<file path="config.mk">
export PLATFORM = ihp-sg13g2
export DESIGN_NAME = ccr_branch_unit
export DESIGN_NICKNAME = d
export VERILOG_FILES = /design/src/rtl/ccr_pkg.sv /design/src/rtl/ccr_stack.sv /design/src/rtl/ccr_branch_unit.sv
export SDC_FILE = /design/constraint.sdc
export NUM_CORES = 1
export LEC_CHECK = 0
export ABC_AREA = 1
export BUFFER_PORTS_ARGS = -buffer_cell sg13g2_buf_2
export CAP_MARGIN = 10
export CORE_UTILIZATION = 31
export DETAILED_ROUTE_END_ITERATION = 16
export SYNTH_ARGS = -nofsm -noshare
export SYNTH_HDL_FRONTEND = slang
export SYNTH_SLANG_ARGS = --single-unit
</file>
<file path="constraint.sdc">
create_clock -name clk -period 3.14 [get_ports clk]
set_clock_uncertainty 0.15 [all_clocks]
set_input_delay 0.628 -clock clk [delete_from_list [all_inputs] [get_ports clk]]
set_output_delay 0.628 -clock clk [all_outputs]
set_load 0.03 [all_outputs]
</file>
<file path="src/rtl/ccr_pkg.sv">
// rtl/ccr_pkg.sv - shared constants and encodings for the CCR/branch unit
package ccr_pkg;

  localparam int CCR_W  = 3;
  localparam int FLAG_Z = 0;
  localparam int FLAG_N = 1;
  localparam int FLAG_C = 2;

  typedef enum logic [1:0] {
    BR_JZ  = 2'b00,
    BR_JN  = 2'b01,
    BR_JC  = 2'b10,
    BR_JMP = 2'b11
  } br_cond_e;

endpackage

</file>
<file path="src/rtl/ccr_stack.sv">
// rtl/ccr_stack.sv - parameterised LIFO holding saved CCR values
module ccr_stack #(
  parameter int DEPTH = 2,
  parameter int W     = 3
) (
  input  logic         clk,
  input  logic         rst_n,
  input  logic         push,
  input  logic         pop,
  input  logic [W-1:0] din,
  output logic [W-1:0] dout,
  output logic         empty,
  output logic         full
);

  localparam int PTR_W = $clog2(DEPTH + 1);

  logic [PTR_W-1:0] ptr;
  logic [W-1:0]     mem [DEPTH];

  assign empty = (ptr == '0);
  assign full  = (ptr == PTR_W'(DEPTH));

  // Top of stack lives one slot below the pointer.
  always_comb begin
    dout = '0;
    for (int i = 0; i < DEPTH; i++) begin
      if (ptr == PTR_W'(i + 1)) dout = mem[i];
    end
  end

  always_ff @(posedge clk or negedge rst_n) begin
    if (!rst_n) begin
      ptr <= '0;
      for (int i = 0; i < DEPTH; i++) mem[i] <= '0;
    end else if (push && !full) begin
      for (int i = 0; i < DEPTH; i++) begin
        if (ptr == PTR_W'(i)) mem[i] <= din;
      end
      ptr <= ptr + 1'b1;
    end else if (pop && !empty) begin
      ptr <= ptr - 1'b1;
    end
  end

endmodule

</file>
<file path="src/rtl/ccr_branch_unit.sv">
// rtl/ccr_branch_unit.sv - condition code register, jump resolution and CCR save stack
module ccr_branch_unit
  import ccr_pkg::*;
#(
  parameter int STACK_DEPTH = 2,
  parameter int ADDR_W      = 16
) (
  input  logic              clk,
  input  logic              rst_n,
  input  logic [CCR_W-1:0]  alu_flag,
  input  logic [CCR_W-1:0]  flag_we,
  input  logic              set_c,
  input  logic              clr_c,
  input  logic              br_valid,
  input  logic [1:0]        br_cond,
  input  logic [ADDR_W-1:0] br_target,
  input  logic              save,
  input  logic              restore,
  input  logic              stall,
  output logic [CCR_W-1:0]  ccr,
  output logic              br_taken,
  output logic [ADDR_W-1:0] br_pc,
  output logic              stack_empty,
  output logic              stack_full,
  output logic              stack_err
);

  logic [CCR_W-1:0] ccr_q, ccr_d, eff, nxt, stk_dout;
  logic             cond_true, take, push, pop, err_set;

  // Flags as this cycle's instruction sees them: ALU forwarding, then SETC/CLRC.
  always_comb begin
    eff = ccr_q;
    for (int i = 0; i < CCR_W; i++) begin
      if (flag_we[i]) eff[i] = alu_flag[i];
    end
    if (set_c) eff[FLAG_C] = 1'b1;
    if (clr_c) eff[FLAG_C] = 1'b0;
  end

  always_comb begin
    cond_true = 1'b0;
    case (br_cond_e'(br_cond))
      BR_JZ:   cond_true = eff[FLAG_Z];
      BR_JN:   cond_true = eff[FLAG_N];
      BR_JC:   cond_true = eff[FLAG_C];
      BR_JMP:  cond_true = 1'b1;
      default: cond_true = 1'b0;
    endcase
    take = br_valid && cond_true;
    nxt  = eff;
    if (take && (br_cond_e'(br_cond) != BR_JMP)) nxt[br_cond] = 1'b0;
  end

  always_comb begin
    ccr_d   = nxt;
    push    = 1'b0;
    pop     = 1'b0;
    err_set = 1'b0;
    if (save && restore) begin
      err_set = 1'b1;
    end else if (restore) begin
      if (!stack_empty) begin
        pop   = 1'b1;
        ccr_d = stk_dout;
      end else begin
        err_set = 1'b1;
      end
    end else if (save) begin
      if (!stack_full) push = 1'b1;
      else             err_set = 1'b1;
    end
  end

  always_ff @(posedge clk or negedge rst_n) begin
    if (!rst_n) begin
      ccr_q     <= '0;
      br_taken  <= 1'b0;
      br_pc     <= '0;
      stack_err <= 1'b0;
    end else if (stall) begin
      br_taken <= 1'b0;
    end else begin
      ccr_q    <= ccr_d;
      br_taken <= take;
      if (take) br_pc <= br_target;
      if (err_set) stack_err <= 1'b1;
    end
  end

  ccr_stack #(
    .DEPTH (STACK_DEPTH),
    .W     (CCR_W)
  ) u_stack (
    .clk   (clk),
    .rst_n (rst_n),
    .push  (push && !stall),
    .pop   (pop && !stall),
    .din   (nxt),
    .dout  (stk_dout),
    .empty (stack_empty),
    .full  (stack_full)
  );

  assign ccr = ccr_q;

endmodule

</file>
==> impl_results.md, run 1 <==
* Core Box Area at 0.007762 mm²
* Initial Utilization at 0.3221
* GR Util All Layers at 0.04462
* Final WL at 4781 µm
* Max Fclk at 0.5594 GHz
* Area leader, netlist: dfrbpq_1
* Max Cap Viol at 0
* Post-CTS Setup Inserts at 0
* Reg2reg path depth at 8
* Share of the synthesized area in the top cell type at 0.5682
* Leakage Power at 0.3064 µW
* Slew headroom at 0.9149
* First-pass GRT wire length at 7322 µm
* Hold Startpoint: stack_err
* Gates resized, CTS repair at 0
* Largest net degree at the start of global routing at 9
* CTS max path bufs at 2
* DP Worst Slack at 1.123 ns
* H-tree depth at 3
* Synthesized flop and latch total at 29
* Total power at 1155 µW
* P&R area growth vs syn at 24.17%
* Share of cells above drive strength 1 at 0.3941
* Die area at 0.01558 mm²
* Worst slew pin tran at 0.2133 ns
* I/O Buffers at 54
* Remaining global-route overflow at 0
* Vias in the first global route at 1140
* CTS root buf: buf_4
* DR iter-0 viols at 59
* DR DRC count at 0
* Crit path launch type: primary input
* ANT cells at 0
* Detailed-router iteration count before antenna repair at 2
* Setup TNS Final at 0 ns
* Clk sinks at 29
* Library cells used by synthesis at 21
* Reg2reg setup slack at 1.71 ns
* Hold Slack at 0.1446 ns
* Critical Path Sink Type: flop
* Routed Antenna Nets at 0
* Worst Hold End: stack_err
* Setup WS post-layout at 1.352 ns
* FILL cells at 496
* Maximum vdd drop at 0.001510 V
* Mapped Nets at 166
* Setup CP Type: in2reg
* Chip height at 124.8 µm
* FP Rows at 23
* Multi-input logic area at 912.6 µm²
* Worst R2R End: br_pc[7]
* Crit path max fanout at 8
* Skew-Pair Late Insertion Delay at 0.21 ns
* Worst EP arrival at 1.74 ns
* Syn Std Cell Area at 0.002500 mm²
* IO Pins at 55
* Hold path depth at 1
* Sequential share of the synthesized area at 0.5682
* Part of the cycle the worst path needs at 0.5693
* CTS tree: done
* FF+latch area at 0.001421 mm²
* Nets at 234
* Vias at 1051
* RSZ-0062 raised after global routing: false
* Antenna violations before repair at 0
* Run status: completed
* Hpwl dp at 3973 µm
* Die Wd at 124.8 µm
* Pwr per Cell Area at 372.1 mW/mm²
* Worst Path Required at 3.09 ns
* Crit path time final at 1.788 ns
* Final setup viols at 0
* Routed wire per std cell at 23.55 µm
* Yosys warns at 1
* Largest cells by area after synthesis: dfrbpq_1 57%, mux2_1 6.5%, mux2_2 5.6%
* Via density at 5.177
* Synth Instances at 134
* Max-slew violations at 0
* CTS Hold Bufs at 0
* CTS Buf Count at 9
* GPL Wtd Cong at 0.4632
* Max-fanout violation count at 0
* Hold Vio Cnt, Final at 0
* Syn_area_per_cell at 18.66 µm²
* RR Startpoint: ccr[0]
* Tapcell Cnt at 0
* Worst Hold Class: reg2reg
* Worst-path clk slew at 0.04 ns
==> cell usage in the layout (no fill, tap or decap), types with 5 or more instances in the layout <==
cell type	count
buf_1	5
nand2_1	16
nand3_1	8
mux2_2	7
inv_1	17
mux2_1	9
buf_2	54
dfrbpq_1	29
buf_4	9
a21oi_1	9
nor2_1	18
==> final cells by class <==
class	count	area share
multi-input cells	86	0.2940
inverters	17	0.03156
repair buffers	59	0.1695
clock buffers	9	0.04208
clock inverters	3	0.005260
flip-flops and latches	29	0.4576
==> worst max path at each step <==
| stage | start | end | slack [ns] | depth (start not counted) |
|---|---|---|---|---|
| 3_5_place_dp | br_cond[0] | br_pc[7] | 1.12 | 10 |
| 3_3_place_gp | br_cond[0] | br_pc[11] | 1.15 | 10 |
| 2_1_floorplan | br_cond[0] | br_pc[10] | 1.63 | 9 |
| 5_1_grt | br_cond[0] | br_pc[7] | 1.23 | 10 |
| 4_1_cts | br_cond[0] | br_pc[7] | 1.35 | 10 |
| 6_report | br_cond[0] | br_pc[7] | 1.35 | 10 |
==> power breakdown <==
group | total (µW) | internal, µW | switching, µW
Sequential | 683 | 642 | 40.8
Clock | 193 | 107 | 85.4
Combinational | 279 | 120 | 159
Total | 1160 | 870 | 285
==> sequential cells by signal, indices dropped and copies added, names as in the netlist <==
signal	cells
br_pc	16
br_taken	1
ccr	3
stack_err	1
u_stack.mem	6
u_stack.ptr	2
==> Yosys cell counts <==
cell	number
a21oi_1	9
mux2_1	9
o21ai_1	2
dfrbpq_1	29
mux2_2	7
nor3_2	1
nand2_2	2
nor2b_2	1
buf_16	1
nor2_1	18
inv_2	3
inv_1	14
nor3_1	3
nand3_1	8
xnor2_1	1
nor2_2	3
or2_1	1
a22oi_1	4
a21o_1	1
buf_8	1
nand2_1	16
==> per-stage QoR <==
stage          cells  utilization  area (µm²)
5_1_grt          203       0.4000        3104
4_1_cts          203       0.4000        3104
3_3_place_gp     191       0.3810        2957
6_report         203       0.4000        3104
3_5_place_dp     191       0.3810        2957
2_1_floorplan    134            -        2500
==> critical path, cell delays in order <==
cell,delay [ns]
buf_2,0.07
inv_2,0.04
nor2_1,0.08
nand3_1,0.08
nand3_1,0.06
nand2_2,0.07
nand2_2,0.07
buf_1,0.19
buf_1,0.24
mux2_1,0.20
==> metal layers <==
layer | GRT usage | wire, µm
Metal5 | 0 | 0
Metal2 | 0.1307 | 3053
Metal4 | 0 | 7
Metal3 | 0.05759 | 1720
==> logic make-up (layout without fill, tap and decap cells) <==
| family | after synthesis | in the layout | synth area share |
|---|---|---|---|
| AOI/OAI and AO/OA | 16 | 16 | 0.06235 |
| xor gates and xnor gates | 1 | 1 | 0.005806 |
| buffers and inverters | 19 | 88 | 0.06677 |
| DFF | 29 | 29 | 0.5682 |
| muxes | 16 | 16 | 0.1212 |
| and+or+nand+nor | 53 | 53 | 0.1756 |
(Power assumes the default switching activity.)
==> run 2, diff against run 1 <==
- clock period: 3.14 -> 1.5 ns (I/O delays scaled with it)
==> impl_results.md, run 2 (synthesized netlist as in run 1, its figures left out) <==
* DP Worst Slack at 0.1049 ns (was 1.123 ns)
* Setup CP Type: reg2out (was in2reg)
* Critical Path, Cell by Cell: inv_1 > nor2_2 > buf_2 (was buf_2 > inv_2 > nor2_1 > nand3_1 > nand3_1 > nand2_2 > nand2_2 > buf_1 > buf_1 > mux2_1)
* Setup TNS Final at 0 ns (unchanged)
* Commonest non-fill, non-tap cell in the layout: buf_2 (unchanged)
* Worst slew pin tran at 0.2101 ns (was 0.2133 ns)
* RR Startpoint: u_stack.ptr[0] (was ccr[0])
* Metal2 Routed Length at 3089 µm (was 3053 µm)
* Final setup viols at 0 (unchanged)
* First-pass GRT wire length at 7682 µm (was 7322 µm)
* Worst EP arrival at 0.75 ns (was 1.74 ns)
* Vias in the first global route at 1165 (was 1140)
* Max layer used: Metal4 (unchanged)
* Detailed-router iteration count before antenna repair at 4 (was 2)
* FP Rows at 23 (unchanged)
* Chip height at 124.8 µm (unchanged)
* Crit path launch type: flop (was primary input)
* Combinational share of power at 0.244 (was 0.242)
* Setup WS post-layout at 0.3018 ns (was 1.352 ns)
* IO Pins at 55 (unchanged)
* Clk sinks at 29 (unchanged)
* CTS Buf Count at 9 (unchanged)
* Internal power at 1823 µW (was 869.7 µW)
* Reg power frac at 0.590 (was 0.591)
* Crit path max fanout at 5 (was 8)
* GPL Wtd Cong at 0.4632 (unchanged)
* Tapcell Cnt at 0 (unchanged)
* Worst-path clk slew at 0.04 ns (about the same)
* Hpwl dp at 4135 µm (was 3973 µm)
* CTS tree: done (unchanged)
* Most frequent cells in the layout: 55 x buf_2, 29 x dfrbpq_1, 18 x nor2_1 (was 54 x buf_2, 29 x dfrbpq_1, 18 x nor2_1)
* Final WL at 4936 µm (was 4781 µm)
* DR iter-0 viols at 97 (was 59)
* Routed Antenna Nets at 0 (unchanged)
* Metal4 routed WL at 17 µm (was 7 µm)
* Vias at 1072 (was 1051)
* Top Family by Delay on Critical Path: buffers and inverters (unchanged)
* Die area at 0.01558 mm² (unchanged)
* Hold Vio Cnt, Final at 0 (unchanged)
* Max FFs per register at 16 (unchanged)
* Largest net degree at the start of global routing at 9 (unchanged)
* Nets at 237 (was 234)
* Slew headroom at 0.9162 (was 0.9149)
* ANT cells at 0 (unchanged)
* CTS max path bufs at 2 (unchanged)
* Antenna violations before repair at 0 (unchanged)
* Post-CTS Setup Inserts at 0 (unchanged)
* Sw Ratio at 0.2469 (was 0.2468)
* GR Util All Layers at 0.04679 (was 0.04462)
* Max Cap Viol at 0 (unchanged)
* Max-slew violations at 0 (unchanged)
* P&R area growth vs syn at 25.40% (was 24.17%)
* Max-fanout violation count at 0 (unchanged)
* Max Fclk at 0.8346 GHz
* Worst Hold Class: in2reg (was reg2reg)
* Share of cells above drive strength 1 at 0.3981 (was 0.3941)
* CTS root buf: buf_4 (unchanged)
* Maximum vdd drop at 0.004099 V (was 0.001510 V)
* CP Launch Point: u_stack.ptr[1] (was br_cond[0])
* Reg2reg setup slack at 0.33 ns (was 1.71 ns)
* Reg2reg path depth at 6 (was 8)
* Clock power share at 0.167 (about the same)
* WP depth at 3 (was 10)
* Die Wd at 124.8 µm (unchanged)
* Pwr per Cell Area at 772.4 mW/mm² (was 372.1 mW/mm²)
* Part of the cycle the worst path needs at 0.7988
* Hold Slack at 0.1215 ns (was 0.1446 ns)
* CP bufs+invs at 2 (was 4)
* Core Box Area at 0.007762 mm² (unchanged)
* Worst Path Required at 1.05 ns (was 3.09 ns)
* Worst R2R End: u_stack.mem[4] (was br_pc[7])
* Critical Path Sink Type: primary output (was flop)
* I/O Buffers at 54 (unchanged)
* Metal3 wire length at 1829 µm (was 1720 µm)
* Skew-Pair Late Insertion Delay at 0.22 ns (was 0.21 ns)
* Max incr delay on CP at 0.20 ns (was 0.24 ns)
* Initial Utilization at 0.3221 (unchanged)
* CTS Hold Bufs at 0 (unchanged)
* Slowest cell on crit path: dfrbpq_1 (was buf_1)
* RSZ-0062 raised after global routing: false (unchanged)
* Leakage Power at 0.3019 µW (was 0.3064 µW)
* Top reg by flops: br_pc (unchanged)
* Crit path time final at 1.198 ns
* Gates resized, CTS repair at 0 (unchanged)
* H-tree depth at 3 (unchanged)
* DR DRC count at 0 (unchanged)
* Routed wire per std cell at 23.96 µm (was 23.55 µm)
* NetSw at 598.0 µW (was 285.2 µW)
* Setup crit end: stack_full (was br_pc[7])
* Run status: completed (unchanged)
* Remaining global-route overflow at 0 (unchanged)
* Via density at 5.204 (was 5.177)
run 2: changes by cell type in the layout (fill, tap and decap cells not counted):
cell	before	now
buf_1	5	6
buf_2	54	55
buf_4	9	10
run 2: metrics by stage:
| step | std cells | area [µm²] | utilization | total power, µW |
|---|---|---|---|---|
| after floorplan | 134 | 2500 | - | 1815 |
| after global placement | 194 | 2988 | 0.3850 | 2031 |
| after detailed placement | 194 | 2988 | 0.3850 | 2041 |
| after CTS | 206 | 3135 | 0.4039 | 2451 |
| after global routing | 206 | 3135 | 0.4039 | 2561 |
| final | 206 | 3135 | 0.4039 | 2422 |
run 2: power by group through the flow:
stage,logic [µW],registers (µW),clock network (µW)
after floorplan,269,1550,0
after global placement,593,1440,0
after detailed placement,598,1440,0
after CTS,600,1430,419
after global routing,646,1450,463
final,590,1430,403
run 2: routing by layer:
| metal | vias up | global-route usage |
|---|---|---|
| Metal4 | 0 | 0 |
| Metal3 | 4 | 0.06010 |
| Metal1 | 607 | - |
| Metal5 | - | 0 |
| Metal2 | 461 | 0.1374 |
run 2: final cells by class:
cell class | instances | area (µm²)
Clock inverter | 3 | 16.33
Fill cell | 511 | 4627
Sequential cell | 29 | 1421
Multi-Input combinational cell | 86 | 912.6
Clock buffer | 9 | 130.6
Inverter | 17 | 97.98
Timing Repair Buffer | 62 | 557.0
run 2: worst min path at each step:
stage | startpoint | endpoint | slack, ns | cells after the start
after floorplan | u_stack.mem[3] | u_stack.mem[3] | 0.13 | 2
after global placement | stack_err | stack_err | 0.14 | 1
after detailed placement | u_stack.mem[5] | u_stack.mem[5] | 0.15 | 2
after CTS | br_target[7] | br_pc[7] | 0.11 | 2
after global routing | br_target[10] | br_pc[10] | 0.10 | 2
final | br_target[7] | br_pc[7] | 0.12 | 2
run 2: worst reg2reg max path: cells and delay by family, from the launching register on:
family | cells | stage delay, ns
DFF | 1 | 0.24
AOI/OAI and AO/OA | 1 | 0.07
and+or+nand+nor | 5 | 0.57
==> run 3, diff against run 2 <==
- clock period: 1.5 -> 1.1 ns (I/O delays scaled with it)
==> impl_results.md, run 3 (synthesized netlist as in run 1, its figures left out) <==
* Max incr delay on CP at 0.21 ns (was 0.20 ns)
* Max-slew violations at 0 (unchanged)
* Top Family by Delay on Critical Path: buffers and inverters (unchanged)
* Max FFs per register at 16 (unchanged)
* First-pass GRT wire length at 7725 µm (was 7682 µm)
* Initial Utilization at 0.3221 (unchanged)
* Tapcell Cnt at 0 (unchanged)
* Skew-Pair Late Insertion Delay at 0.22 ns (about the same)
* CTS tree: done (unchanged)
* FP Rows at 23 (unchanged)
* Critical Path, Cell by Cell: inv_4 > nor2_2 > buf_2 > buf_8 (was inv_1 > nor2_2 > buf_2)
* Final WL at 5095 µm (was 4936 µm)
* DP Worst Slack at -0.1652 ns (was 0.1049 ns)
* RSZ-0062 raised after global routing: true (was false)
* Setup WS post-layout at 0.003052 ns (was 0.3018 ns)
* Run status: completed (unchanged)
* Maximum vdd drop at 0.009535 V (was 0.004099 V)
* I/O Buffers at 54 (unchanged)
* ANT cells at 0 (unchanged)
* Hpwl dp at 4126 µm (was 4135 µm)
* Detailed-router iteration count before antenna repair at 4 (unchanged)
* DR iter-0 viols at 37 (was 97)
* Top reg by flops: br_pc (unchanged)
* Nets at 261 (was 237)
* Via density at 5.034 (was 5.204)
* Core Box Area at 0.007762 mm² (unchanged)
* GR Util All Layers at 0.04679 (unchanged)
* Leakage Power at 0.2882 µW (was 0.3019 µW)
* H-tree depth at 3 (unchanged)
* Max-fanout violation count at 0 (unchanged)
* Die Wd at 124.8 µm (unchanged)
* Vias at 1178 (was 1072)
* CP bufs+invs at 3 (was 2)
* Most frequent cells in the layout: 56 x buf_2, 29 x buf_1, 24 x dfrbpq_1 (was 55 x buf_2, 29 x dfrbpq_1, 18 x nor2_1)
* FILL cells at 474 (was 511)
* Largest net degree at the start of global routing at 9 (unchanged)
* Vias in the first global route at 1246 (was 1165)
* Part of the cycle the worst path needs at 0.9972
* Critical Path Sink Type: primary output (unchanged)
* IO Pins at 55 (unchanged)
* Setup CP Type: reg2out (unchanged)
* Worst Path Required at 0.73 ns (was 1.05 ns)
* GPL Wtd Cong at 0.4523 (was 0.4632)
* Worst-path clk slew at 0.04 ns (about the same)
* Pwr per Cell Area at 1011 mW/mm² (was 772.4 mW/mm²)
* Slowest cell on crit path: dfrbpq_2 (was dfrbpq_1)
* Crit path max fanout at 3 (was 5)
* Remaining global-route overflow at 0 (unchanged)
* CTS root buf: buf_4 (unchanged)
* Die area at 0.01558 mm² (unchanged)
* P&R area growth vs syn at 39.99% (was 25.40%)
* CTS Buf Count at 9 (unchanged)
* Worst slew pin tran at 0.1848 ns (was 0.2101 ns)
* Reg2reg setup slack at 0.01 ns (was 0.33 ns)
* Final Util at 0.4509 (was 0.4039)
* Routed wire per std cell at 21.77 µm (was 23.96 µm)
* Hold Vio Cnt, Final at 0 (unchanged)
* Final setup viols at 0 (unchanged)
* Routed Antenna Nets at 0 (unchanged)
* Slew headroom at 0.9263 (was 0.9162)
* CTS Hold Bufs at 0 (unchanged)
* Commonest non-fill, non-tap cell in the layout: buf_2 (unchanged)
* Clk sinks at 29 (unchanged)
* Worst EP arrival at 0.73 ns (was 0.75 ns)
* Max Cap Viol at 0 (unchanged)
* Max Fclk at 0.9116 GHz
* CTS max path bufs at 2 (unchanged)
* Antenna violations before repair at 0 (unchanged)
* Crit path launch type: flop (unchanged)
* Share of cells above drive strength 1 at 0.4658 (was 0.3981)
* DR DRC count at 0 (unchanged)
* Chip height at 124.8 µm (unchanged)
* Crit path time final at 1.097 ns
* Worst Hold Class: in2reg (unchanged)
==> run 3: changes by cell type in the layout (fill, tap and decap cells not counted), sizes merged <==
cell | previous run | this run
buf | 71 | 99
==> run 3: worst reg2reg max path, delay by kind of cell (launching register included) <==
kind,cells,stage delay [ns]
muxes,1,0.13
DFF,1,0.19
buffers and inverters,1,0.13
and+or+nand+nor,5,0.37
==> run 3: path summary, 6_finish.rpt <==
kind	from	endpoint	cells past startpoint
max	u_stack.ptr[1]	stack_full	4
min	br_target[12]	br_pc[12]	2
max reg2reg	ccr[0]	br_pc[15]	7
min reg2reg	stack_err	stack_err	1
max in group asynchronous	rst_n	br_pc[14]	2
min in group asynchronous	rst_n	br_pc[9]	1
==> run 3: final cells by class <==
cell class / instances / area [µm²] / share of cell area
clock buffer: 13 / 159.7 / 0.04562
multi-input combinational: 86 / 983.4 / 0.2810
sequential: 29 / 1430 / 0.4085
clock inverter: 3 / 16.33 / 0.004666
timing repair buffer: 86 / 807.4 / 0.2307
inverter: 17 / 103.4 / 0.02955
==> run 3: per-layer routing <==
metal	GRT usage	wire, µm	share of wire
Metal2	0.1359	3137	0.62
Metal3	0.06124	1886	0.37
Metal4	0	72	0.014
Metal5	0	0	0
==> run 3: what timing repair did <==
item                                    CTS  global route
resized for setup                         7            19
hold endpoints to repair                  0             0
pin swaps                                 4             5
setup buffers                             1             6
endpoints found under the setup margin   17            28
==> run 3: metrics by stage <==
| stage | TNS [ns] | total power (µW) | cells | instance area (µm²) | hold slack [ns] |
|---|---|---|---|---|---|
| 6_report | 0 | 3539 | 234 | 3500 | 0.04241 |
| 5_1_grt | -1.678 | 3729 | 234 | 3500 | 0.02511 |
| 4_1_cts | -0.2415 | 3466 | 228 | 3364 | 0.03624 |
| 3_5_place_dp | -2.628 | 2829 | 211 | 3146 | 0.1330 |
| 3_3_place_gp | -2.216 | 2817 | 211 | 3146 | 0.1330 |
| 2_1_floorplan | 0 | 2481 | 134 | 2509 | 0.1316 |
==> run 3: power breakdown <==
group,switching [µW],internal [µW]
registers,122,1850
clock network,259,347
logic,516,449
total,898,2640
